### config.mk
export PLATFORM = asap7
export DESIGN_NAME = ram_copy_engine_flat
export DESIGN_NICKNAME = d
export VERILOG_FILES = /design/src/rtl/ram_copy_engine_if.sv /design/src/rtl/ram_copy_engine.sv /design/src/flat_wrapper.sv
export SDC_FILE = /design/constraint.sdc
export NUM_CORES = 1
export LEC_CHECK = 0
export BUFFER_PORTS_ARGS = -buffer_cell BUFx2_ASAP7_75t_R
export CAP_MARGIN = 20
export CELL_PAD_IN_SITES_DETAIL_PLACEMENT = 0
export CELL_PAD_IN_SITES_GLOBAL_PLACEMENT = 1
export CORE_UTILIZATION = 49
export CORNER = BC
export DETAILED_ROUTE_END_ITERATION = 7
export GPL_ROUTABILITY_DRIVEN = 0
export PLACE_DENSITY = 0.91
export RECOVER_POWER = 25
export SETUP_SLACK_MARGIN = 2.0
export SKIP_CTS_REPAIR_TIMING = 1
export SLEW_MARGIN = 15
export SYNTH_ARGS = -nofsm -noshare
export SYNTH_HDL_FRONTEND = slang
export SYNTH_SLANG_ARGS = --single-unit
### constraint.sdc
# times in ps, capacitances in fF
create_clock -name clk -period 690 [get_ports clk]
set_clock_uncertainty 5 [all_clocks]
set_input_delay 34.5 -clock clk [delete_from_list [all_inputs] [get_ports clk]]
set_output_delay 34.5 -clock clk [all_outputs]
set_load 1 [all_outputs]
### src/rtl/ram_copy_engine_if.sv
// Command and RAM-port bundle for ram_copy_engine.
// The slave modport is the engine's view; master is the controller plus RAM side.
interface ram_copy_engine_if #(
   parameter int N = 6,
   parameter int M = 32
) ();
   logic         start;
   logic         mode;
   logic [N-1:0] src_addr;
   logic [N-1:0] dst_addr;
   logic [N:0]   length;
   logic [M-1:0] fill_value;
   logic         busy;
   logic         done;
   logic [M-1:0] checksum;
   logic         mem_we;
   logic [N-1:0] mem_addr;
   logic [M-1:0] mem_wdata;
   logic [M-1:0] mem_rdata;

   modport master (
      output start, mode, src_addr, dst_addr, length, fill_value, mem_rdata,
      input  busy, done, checksum, mem_we, mem_addr, mem_wdata
   );

   modport slave (
      input  start, mode, src_addr, dst_addr, length, fill_value, mem_rdata,
      output busy, done, checksum, mem_we, mem_addr, mem_wdata
   );
endinterface

### src/rtl/ram_copy_engine.sv
// Block copy / block fill sequencer driving a single-port RAM with a combinational
// read port; accumulates a modulo-2**M checksum of every word written.
module ram_copy_engine #(
   parameter int N = 6,
   parameter int M = 32
) (
   input logic               clk,
   input logic               rst,
   ram_copy_engine_if.slave  bus
);

   typedef enum logic [1:0] {IDLE, READ, WRITE, DONE} state_e;

   state_e       state_q, state_d;
   logic         mode_q, mode_d;
   logic [N-1:0] src_q, src_d;
   logic [N-1:0] dst_q, dst_d;
   logic [N:0]   len_q, len_d;
   logic [N:0]   count_q, count_d;
   logic [M-1:0] fill_q, fill_d;
   logic [M-1:0] data_q, data_d;
   logic [M-1:0] sum_q, sum_d;

   logic [N:0]   count_inc;
   logic         we;
   logic [N-1:0] addr;
   logic [M-1:0] wdata;

   assign count_inc = count_q + {{N{1'b0}}, 1'b1};

   always_ff @(posedge clk) begin
      if (rst) begin
         state_q <= IDLE;
         mode_q  <= 1'b0;
         src_q   <= '0;
         dst_q   <= '0;
         len_q   <= '0;
         count_q <= '0;
         fill_q  <= '0;
         data_q  <= '0;
         sum_q   <= '0;
      end else begin
         state_q <= state_d;
         mode_q  <= mode_d;
         src_q   <= src_d;
         dst_q   <= dst_d;
         len_q   <= len_d;
         count_q <= count_d;
         fill_q  <= fill_d;
         data_q  <= data_d;
         sum_q   <= sum_d;
      end
   end

   always_comb begin
      state_d = state_q;
      mode_d  = mode_q;
      src_d   = src_q;
      dst_d   = dst_q;
      len_d   = len_q;
      count_d = count_q;
      fill_d  = fill_q;
      data_d  = data_q;
      sum_d   = sum_q;
      we      = 1'b0;
      addr    = '0;
      wdata   = '0;

      unique case (state_q)
         IDLE: begin
            if (bus.start) begin
               mode_d  = bus.mode;
               src_d   = bus.src_addr;
               dst_d   = bus.dst_addr;
               len_d   = bus.length;
               fill_d  = bus.fill_value;
               count_d = '0;
               sum_d   = '0;
               if (bus.length == '0)
                  state_d = DONE;
               else if (bus.mode)
                  state_d = WRITE;
               else
                  state_d = READ;
            end
         end
         READ: begin
            addr    = src_q + count_q[N-1:0];
            data_d  = bus.mem_rdata;
            state_d = WRITE;
         end
         WRITE: begin
            we      = 1'b1;
            addr    = dst_q + count_q[N-1:0];
            wdata   = mode_q ? fill_q : data_q;
            sum_d   = sum_q + wdata;
            count_d = count_inc;
            // count_inc is N+1 bits so a full 2**N-word command terminates correctly
            if (count_inc == len_q)
               state_d = DONE;
            else if (mode_q)
               state_d = WRITE;
            else
               state_d = READ;
         end
         DONE: begin
            state_d = IDLE;
         end
         default: begin
            state_d = IDLE;
         end
      endcase
   end

   assign bus.busy      = (state_q == READ) || (state_q == WRITE);
   assign bus.done      = (state_q == DONE);
   assign bus.checksum  = sum_q;
   assign bus.mem_we    = we;
   assign bus.mem_addr  = addr;
   assign bus.mem_wdata = wdata;

endmodule

### src/flat_wrapper.sv
// flat-port wrapper written by rule: the top's interface ports become plain ports
module ram_copy_engine_flat 
#(
   parameter int N = 6,
   parameter int M = 32
)
  (clk, rst, bus_start, bus_mode, bus_src_addr, bus_dst_addr, bus_length, bus_fill_value, bus_mem_rdata, bus_busy, bus_done, bus_checksum, bus_mem_we, bus_mem_addr, bus_mem_wdata);
  ram_copy_engine_if #(.N(N), .M(M)) bus_i ();
  input logic clk;
  input logic rst;
  input wire logic [$bits(bus_i.start)-1:0] bus_start;
  input wire logic [$bits(bus_i.mode)-1:0] bus_mode;
  input wire logic [$bits(bus_i.src_addr)-1:0] bus_src_addr;
  input wire logic [$bits(bus_i.dst_addr)-1:0] bus_dst_addr;
  input wire logic [$bits(bus_i.length)-1:0] bus_length;
  input wire logic [$bits(bus_i.fill_value)-1:0] bus_fill_value;
  input wire logic [$bits(bus_i.mem_rdata)-1:0] bus_mem_rdata;
  output wire logic [$bits(bus_i.busy)-1:0] bus_busy;
  output wire logic [$bits(bus_i.done)-1:0] bus_done;
  output wire logic [$bits(bus_i.checksum)-1:0] bus_checksum;
  output wire logic [$bits(bus_i.mem_we)-1:0] bus_mem_we;
  output wire logic [$bits(bus_i.mem_addr)-1:0] bus_mem_addr;
  output wire logic [$bits(bus_i.mem_wdata)-1:0] bus_mem_wdata;
  assign bus_i.start = bus_start;
  assign bus_i.mode = bus_mode;
  assign bus_i.src_addr = bus_src_addr;
  assign bus_i.dst_addr = bus_dst_addr;
  assign bus_i.length = bus_length;
  assign bus_i.fill_value = bus_fill_value;
  assign bus_i.mem_rdata = bus_mem_rdata;
  assign bus_busy = bus_i.busy;
  assign bus_done = bus_i.done;
  assign bus_checksum = bus_i.checksum;
  assign bus_mem_we = bus_i.mem_we;
  assign bus_mem_addr = bus_i.mem_addr;
  assign bus_mem_wdata = bus_i.mem_wdata;
  ram_copy_engine #(.N(N), .M(M)) u_core (.clk(clk), .rst(rst), .bus(bus_i));
endmodule
==> results by group, run 1 <==
Clock tree
  • Bufs on Longest Clock Path: 2
  • Clock root cell: BUFx4
  • H-tree Lvls: 4
  • Clock Pin Slew Worst Setup and Hold Paths: ~12 ps
  • Num Clock Sinks: between 100 and 150
  • TritonCTS clock tree: built
  • Clock Latency Late Sink: ~63 ps
  • CTS buffer count: 17

Synthesis
  • XOR/XNOR Fraction of Synth Area: under 10%
  • Synth cell types: 45
  • Synth area leader: DFFHQNx1
  • Mapped Cells: approximately 1,000
  • Synth Register Bits: between 100 and 150
  • Yosys warning count: 1
  • Largest family of logic cells by synthesized area: compound AO/OA/AOI/OAI gates
  • Primary FF master, synth: DFFHQNx1
  • Synth top area share: 28.92%
  • Synthesized area: roughly 130 um^2
  • Simple-gate share of the synthesized area: 24.04%
  • Top post-synthesis cells by area: DFFHQNx1 (29%), OA211x2 (11%), NAND2x1 (8.5%)
  • Syn_area_per_cell: ~0.13 um^2
  • Adder-cell share of the synthesized area: under 10%
  • Sequential area share after synthesis: 28.92%
  • Syn nets: approximately 1,100
  • Ys async rst share: 0%
  • Complex-gate fraction of the synthesized area: 28.48%

Pwr
  • P_leak: roughly 100 nW
  • Comb pwr share: approximately a third
  • Switch share: 32.28%
  • Total Power: roughly 1.1 mW
  • Peak VDD IR: about 2400 uV
  • Sw Pwr: between 300 and 400 uW
  • Register share of total power: between 30% and 40%
  • Clock network power share: between 30 and 40%
  • Cell area power density: ~6800 mW/mm^2
  • P_int: just over 700 uW

Run
  • Max_cap viols: 2

Final layout
  • Final net count: between 1,000 and 1,500
  • Share of cells above drive strength 1: 56.52%
  • P&R area growth vs syn: 23.12%
  • Antenna Cells: 0
  • Fill count: ~1,300

Hold path
  • Worst Min Path Start: rst
  • Hold WC Path Type: in -> reg

Floorplan
  • Initial Util: between 40% and 50%
  • Core Rows: slightly below 60
  • Top-level I/O count: 160
  • Core Area: between 200 and 300 um^2
  • Die Footprint: 325.4 um^2
  • Die Wd: 18.04 um
  • Chip height: 18.04 um

Timing
  • Slew margin rel.: -37.02%
  • Pins over their slew limit: approximately 130
  • Setup violators final: 0
  • FMAX: roughly 2000 MHz
  • Final Hold Vio Count: 0
  • Slew @ Worst Pin: 438.5 ps
  • Setup TNS Final: 0 ps
  • Final critical-path share of the clock period: roughly 70%
  • Unrepaired setup endpoints after global routing: no
  • Post-layout min period: between 400 and 500 ps

Setup path
  • Startpoint Class: flop
  • Critical path origin: u_core.state_q[1]
  • CP Buf/Inv Count: 3
  • Worst Path Arrival: ~460 ps
  • CP Cell Sequence: INVx1 -> NAND2x1 -> BUFx2 -> AO21x1 -> FAx1 -> FAx1 -> FAx1 -> XNOR2x2 -> XNOR2x2 -> AO22x1 -> BUFx2
  • R2R Path Start: u_core.mode_q
  • CP max stage delay: roughly 65 ps
  • WP data required: about 650 ps
  • CP max stage cell: DFFHQNx1
  • Reg-to-Reg End: u_core.bus.checksum[24]
  • Crit path max-delay family: buffers and inverters
  • Critical Path Stages: 11
  • CP Class: reg -> out
  • Crit-path most repeated cell: FAx1
  • CP Capture Type: primary output
  • Crit path capture: bus_mem_addr[5]
  • Reg-to-reg setup timing slack: between 200 and 250 ps
  • Max FO, Critical Path: 31
  • Worst r2r path cells: 12

Drt
  • WL/cell: about 2.2 um
  • Initial DRT Pass Iterations: 4
  • DR vias/cell: roughly 7.5
  • M3 wire length: ~1.5 mm
  • Initial DRC count: 255
  • M4 wire length: between 200 and 300 um
  • Routed WL: between 3 and 4 mm
  • Routed vias: roughly 11,000
  • M2 Routed Length: 1.169 mm
  • DRC: 0
  • Antenna viol nets, final: 0

GRT
  • Global Route Usage Sum: approximately 11%
  • Grt total ovfl: 0
  • Vias in the first global route: 8,908
  • First-pass GRT wire length: about 4.6 mm
  • Largest net degree at the start of global routing: 67

Placed design
  • Input/output buffers: between 150 and 200
  • DP HPWL: between 2 and 2.5 mm

Run status
  • Status: complete, but fails checks
  • Failing checks: max-capacitance violations, max-slew violations
==> registers in the layout (all words and copies together) (netlist names) <==
register,cells
u_core.len_q,7
u_core.fill_q,32
u_core.count_q,7
u_core.src_q,6
u_core.bus.checksum,32
u_core.state_q,2
u_core.mode_q,1
u_core.data_q,32
u_core.dst_q,6
==> cells in the final DEF (no fill, tap or decap), types with 3 or more instances in the layout <==
master / count
BUFx2: 327
DFFHQNx1: 125
NAND2x1: 123
OA211x2: 118
INVx1: 79
AND2x2: 76
AO21x1: 63
XNOR2x2: 48
OA21x2: 45
AND4x1: 28
MAJx2: 28
AND3x1: 24
OR3x1: 21
NOR2x1: 20
AO31x2: 17
BUFx10: 17
AOI21x1: 15
OR2x2: 14
OAI21x1: 13
XOR2x2: 11
AO32x1: 10
OR4x1: 9
NAND3x1: 6
FAx1: 5
AOI211x1: 4
AOI22x1: 4
INVx5: 4
AO22x1: 3
AO221x1: 3
OAI22x1: 3
BUFx24: 3
BUFx3: 3
==> cell type report <==
| cell class | count | area, um^2 | share of cell area, % |
|---|---|---|---|
| Inverter | 81 | 3.572 | 2.302 |
| Sequential cell | 125 | 36.45 | 23.49 |
| Tap cell | 118 | 3.441 | 2.217 |
| Clock buffer | 22 | 4.986 | 3.213 |
| Multi-Input combinational cell | 728 | 80.70 | 52.00 |
| Clock inverter | 10 | 1.662 | 1.071 |
| Timing Repair Buffer | 331 | 24.38 | 15.71 |
==> power by group through the flow <==
stage	logic (mW)	registers, mW	clock network, mW
floorplan	0.286	0.345	0
global placement	0.324	0.355	0
detailed placement	0.326	0.355	0
CTS	0.328	0.347	0.355
global route	0.373	0.349	0.364
finish	0.359	0.347	0.353
==> metrics by stage <==
step                instance area, um^2  utilization [%]  instances  hold slack [ps]  worst slack, ps
floorplan                         126.0                -        998            32.13            354.0
global placement                  136.2            53.49       1215            32.89            276.0
detailed placement                136.5            53.62       1217            33.48            273.0
CTS                               143.2            56.24       1249           -15.71            205.3
global route                      155.2            60.95       1415          0.08616            173.9
finish                            155.2            60.95       1415            1.391            194.0
==> cell families after synthesis <==
| kind of cell | Yosys count |
|---|---|
| compound gates | 305 |
| xor+xnor | 61 |
| fa+ha+maj | 33 |
| buf+inv | 145 |
| flops | 125 |
| simple gates | 329 |
==> cells in the mapped netlist (3+ instances only) <==
master and count:
OR2x2 14, BUFx6f 3, AO221x1 3, NOR2x1 20
BUFx3 5, AND3x1 24, OR3x1 21, INVx1 80
AO32x1 10, BUFx2 54, AND4x1 28, AOI211x1 4
OA21x2 45, AOI21x1 15, XOR2x2 11, AOI22x1 4
AO22x1 3, OA211x2 118, AO21x1 63, DFFHQNx1 125
NAND3x1 6, FAx1 5, OR4x1 9, XNOR2x2 48
OAI21x1 13, AO31x2 17, AND2x2 76, MAJx2 28
OAI22x1 3, NAND2x1 123
==> layer usage <==
| metal | vias up | track usage [%] | part of all wire (%) |
|---|---|---|---|
| M1 | 4076 | - | - |
| M2 | 5667 | 25.88 | 38 |
| M3 | 681 | 22.04 | 50 |
| M4 | 137 | 2.794 | 9.2 |
| M5 | 2 | 2.503 | 3.4 |
| M6 | 0 | 0 | 0 |
| M7 | - | 0 | 0 |
==> worst reg2reg max path, stage by stage (launching register included) <==
cell and delay (ps):
DFFHQNx1 151, INVx2 58, AO21x1 38, NOR2x1 14
FAx1 22, MAJx2 30, OAI21x1 18, AO211x2 32
AO32x2 28, NOR2x2 15, OR4x1 28, OA21x2 16
NAND2x2 9
==> worst min-delay path by stage <==
stage	endpoint	slack (ps)	cells after the start
after global routing	u_core.count_q[3]	0.09	2
final	u_core.count_q[4]	1	2
after global placement	u_core.bus.checksum[31]	33	1
after CTS	u_core.dst_q[5]	-16	2
after detailed placement	u_core.bus.checksum[29]	33	1
after floorplan	u_core.bus.checksum[29]	32	1
(Power assumes the default switching activity.)
==> inputs of run 2 (changes only) <==
Settings changed: CORE_UTILIZATION 49 to 41, PLACE_DENSITY 0.91 to 0.82.
Clock period 690 ps to 410 ps, I/O delays scaled along.
==> run 2 against run 1 <==
The flow finishes with violations (negative hold slack); non-clock buffer count grew 93; critical path depth grew 1; worst hold slack lost 4.2 ps; sequential power grew 66%; global-route usage shrank 1.1 points; utilization shrank 7.5 points; register-to-register slack lost 170 ps; sequential share of layout area shrank 0.94 points.
==> results by group, run 2 (synthesis results as in run 1) <==
Setup path
  • Reg-to-reg setup timing slack: 49 ps (-169 ps)
  • CP Class: reg -> out
  • Max FO, Critical Path: 11 (-65%)
  • Critical path origin: u_core.state_q[1]
  • Worst Path Arrival: 368 ps (-89 ps)
  • Worst r2r path cells: 11 (-1)
  • Reg-to-Reg End: u_core.bus.checksum[22]
  • CP Buf/Inv Count: 3 (unchanged)
  • CP max stage delay: 40 ps (-25 ps)
  • WP data required: 385 ps (-266 ps)
  • Crit path max-delay family: adder cells
  • CP max stage cell: DFFHQNx1
  • Startpoint Class: flop
  • R2R Path Start: u_core.mode_q
  • CP Cell Sequence: BUFx2 -> OR3x1 -> AO21x1 -> FAx1 -> INVx1 -> FAx1 -> FAx1 -> FAx1 -> XNOR2x2 -> XNOR2x2 -> AO22x1 -> BUFx2
  • CP Capture Type: primary output
  • Crit-path most repeated cell: FAx1

Drt
  • M4 wire length: 280 um (-2.1%)
  • Initial DRC count: 221 (-13%)
  • Routed WL: 3.338 mm (+7.5%)
  • WL/cell: 2.199 um (+0.18%)
  • DRC: 0 (unchanged)
  • Initial DRT Pass Iterations: 4 (unchanged)
  • Antenna viol nets, final: 0 (unchanged)
  • DR vias/cell: 7.220 (-3.3%)
  • M2 Routed Length: 1.271 mm (+8.7%)
  • M3 wire length: 1.657 mm (+7.5%)
  • Routed vias: 10,960 (+3.8%)

Clock tree
  • TritonCTS clock tree: built
  • Clock Latency Late Sink: 63 ps (about the same)
  • Clock Pin Slew Worst Setup and Hold Paths: 12 ps (about the same)
  • Bufs on Longest Clock Path: 2 (unchanged)
  • CTS buffer count: 17 (unchanged)
  • Num Clock Sinks: 125 (unchanged)
  • H-tree Lvls: 4 (unchanged)
  • Clock root cell: BUFx4

Timing
  • Slew @ Worst Pin: 232.1 ps (-206.3 ps)
  • Post-layout min period: around 390 ps
  • Final Hold Slack: -2.785 ps (-4.176 ps)
  • FMAX: 2544 MHz
  • Setup violators final: 0 (unchanged)
  • Unrepaired setup endpoints after global routing: no
  • Slew margin rel.: 27.45% (+64 points)
  • Final critical-path share of the clock period: 95.88%
  • Pins over their slew limit: 0 (-100%)
  • Final Hold Vio Count: 4 (+4)

Final layout
  • Most frequent cells in the layout: BUFx2 (415), DFFHQNx1 (124), NAND2x1 (123)
  • Cell Count, Final, Fillers Out: 1,518 (+7.3%)
  • Fill count: 1,519 (+20%)
  • P&R area growth vs syn: 28.29%
  • Final net count: 1,469 (+6.8%)
  • Final instance area: 161.7 um^2 (+4.2%)
  • Share of cells above drive strength 1: 59.57% (+3.1 points)
  • Most common cell after layout, fill and taps aside: BUFx2
  • Antenna Cells: 0 (unchanged)

Floorplan
  • Die Wd: 19.53 um (+8.3%)
  • Core Rows: 64 (+8.5%)
  • Die Footprint: 381.5 um^2 (+17%)
  • Core Area: 302.3 um^2 (+19%)
  • Chip height: 19.53 um (+8.3%)
  • Initial Util: 41.69% (-7.8 points)
  • Top-level I/O count: 160 (unchanged)

Pwr
  • Switch share: 32.28% (about the same)
  • Peak VDD IR: 3828 uV (+59%)
  • Sw Pwr: 576.1 uW (+68%)
  • P_int: 1.209 mW (+68%)
  • Register share of total power: 32.3% (-0.5 points)
  • Clock network power share: 32.2% (-1.2 points)
  • Cell area power density: 11,040 mW/mm^2 (+62%)
  • Comb pwr share: 35.5% (+1.6 points)
  • P_leak: 109.4 nW (+4.7%)

Placed design
  • DP HPWL: 2.332 mm (+2.9%)
  • Cell count after placement: 1,232 (+1.2%)
  • DP Area: 137.3 um^2 (+0.53%)
  • Input/output buffers: 159 (unchanged)

Run status
  • Status: complete, but fails checks
  • Failing checks: negative hold slack

GRT
  • GRT M2 Usage: 22.53% (-3.3 points)
  • Vias in the first global route: 9,020 (+1.3%)
  • GR Layer Usage M4: 2.819% (+0.025 points)
  • Global Route Usage Sum: 9.811% (-1.1 points)
  • Grt M3 use: 19.35% (-2.7 points)
  • Largest net degree at the start of global routing: 73 (+9.0%)
  • First-pass GRT wire length: 4.714 mm (+3.3%)
  • Grt total ovfl: 0 (unchanged)
  • Global route hottest layer: M2

Hold path
  • Hold path cells: 3 (+1)
  • Worst Min Path Start: rst
  • Hold WC Path Type: in -> reg
  • Min-Delay Endpoint: u_core.bus.checksum[9]

Run
  • Max_cap viols: 0 (-2)
-- run 2: changes by cell type in the layout (fill, tap and decap cells not counted), sizes merged --
cell,previous run,this run
BUF,353,448
CKINVDC,3,1
-- run 2: worst max-delay path by stage --
stage | end | cells past startpoint | slack [ps]
floorplan | u_core.bus.checksum[24] | 14 | 77
global placement | u_core.bus.checksum[18] | 11 | 58
detailed placement | u_core.bus.checksum[27] | 11 | 57
CTS | bus_mem_addr[5] | 12 | -0.4
global route | bus_mem_addr[5] | 12 | 2
finish | bus_mem_addr[5] | 12 | 17
-- run 2: power by group through the flow --
stage | Clock, mW | Sequential, mW | Combinational, mW
after floorplan | 0 | 0.581 | 0.482
after global placement | 0 | 0.589 | 0.551
after detailed placement | 0 | 0.589 | 0.553
after CTS | 0.580 | 0.575 | 0.556
after global routing | 0.594 | 0.579 | 0.658
final | 0.575 | 0.576 | 0.633
-- run 2: worst register-to-register path: stages (launching register included) --
cell      delay (ps)
DFFHQNx2          58
BUFx3             41
NAND2x1           37
OA21x2            23
XNOR2x2           38
AND2x2            26
AND2x2            16
AO21x1            24
AO21x1            24
XOR2x2            22
OA211x2           24
AOI21x1           11
-- run 2: stage by stage --
step / hold slack [ps] / power, mW / setup TNS, ps / setup slack [ps] / utilization, %
3_3_place_gp: 33.03 / 1.139 / 0 / 57.57 / 45.40
2_1_floorplan: 26.58 / 1.063 / 0 / 76.52 / -
3_5_place_dp: 33.34 / 1.142 / 0 / 56.98 / 45.40
5_1_grt: -4.869 / 1.830 / 0 / 2.236 / 53.49
6_report: -2.785 / 1.785 / 0 / 16.90 / 53.49
4_1_cts: -33.91 / 1.711 / -0.4102 / -0.4102 / 47.39
-- run 2: final cells by class --
class	instances	area [um^2]	area share, %
Clock buffer	24	5.016	3.102
Sequential cell	125	36.46	22.55
Tap cell	128	3.732	2.308
Timing Repair Buffer	424	31.23	19.31
Clock inverter	8	0.9769	0.6041
Inverter	81	3.587	2.218
Multi-Input combinational cell	728	80.70	49.91
-- run 2: metal layers --
metal  part of all wire, %  vias up
M6                       0        0
M5                     3.8        2
M3                      50      601
M7                       0        -
M4                     8.4      134
M1                       -     4262
M2                      38     5961
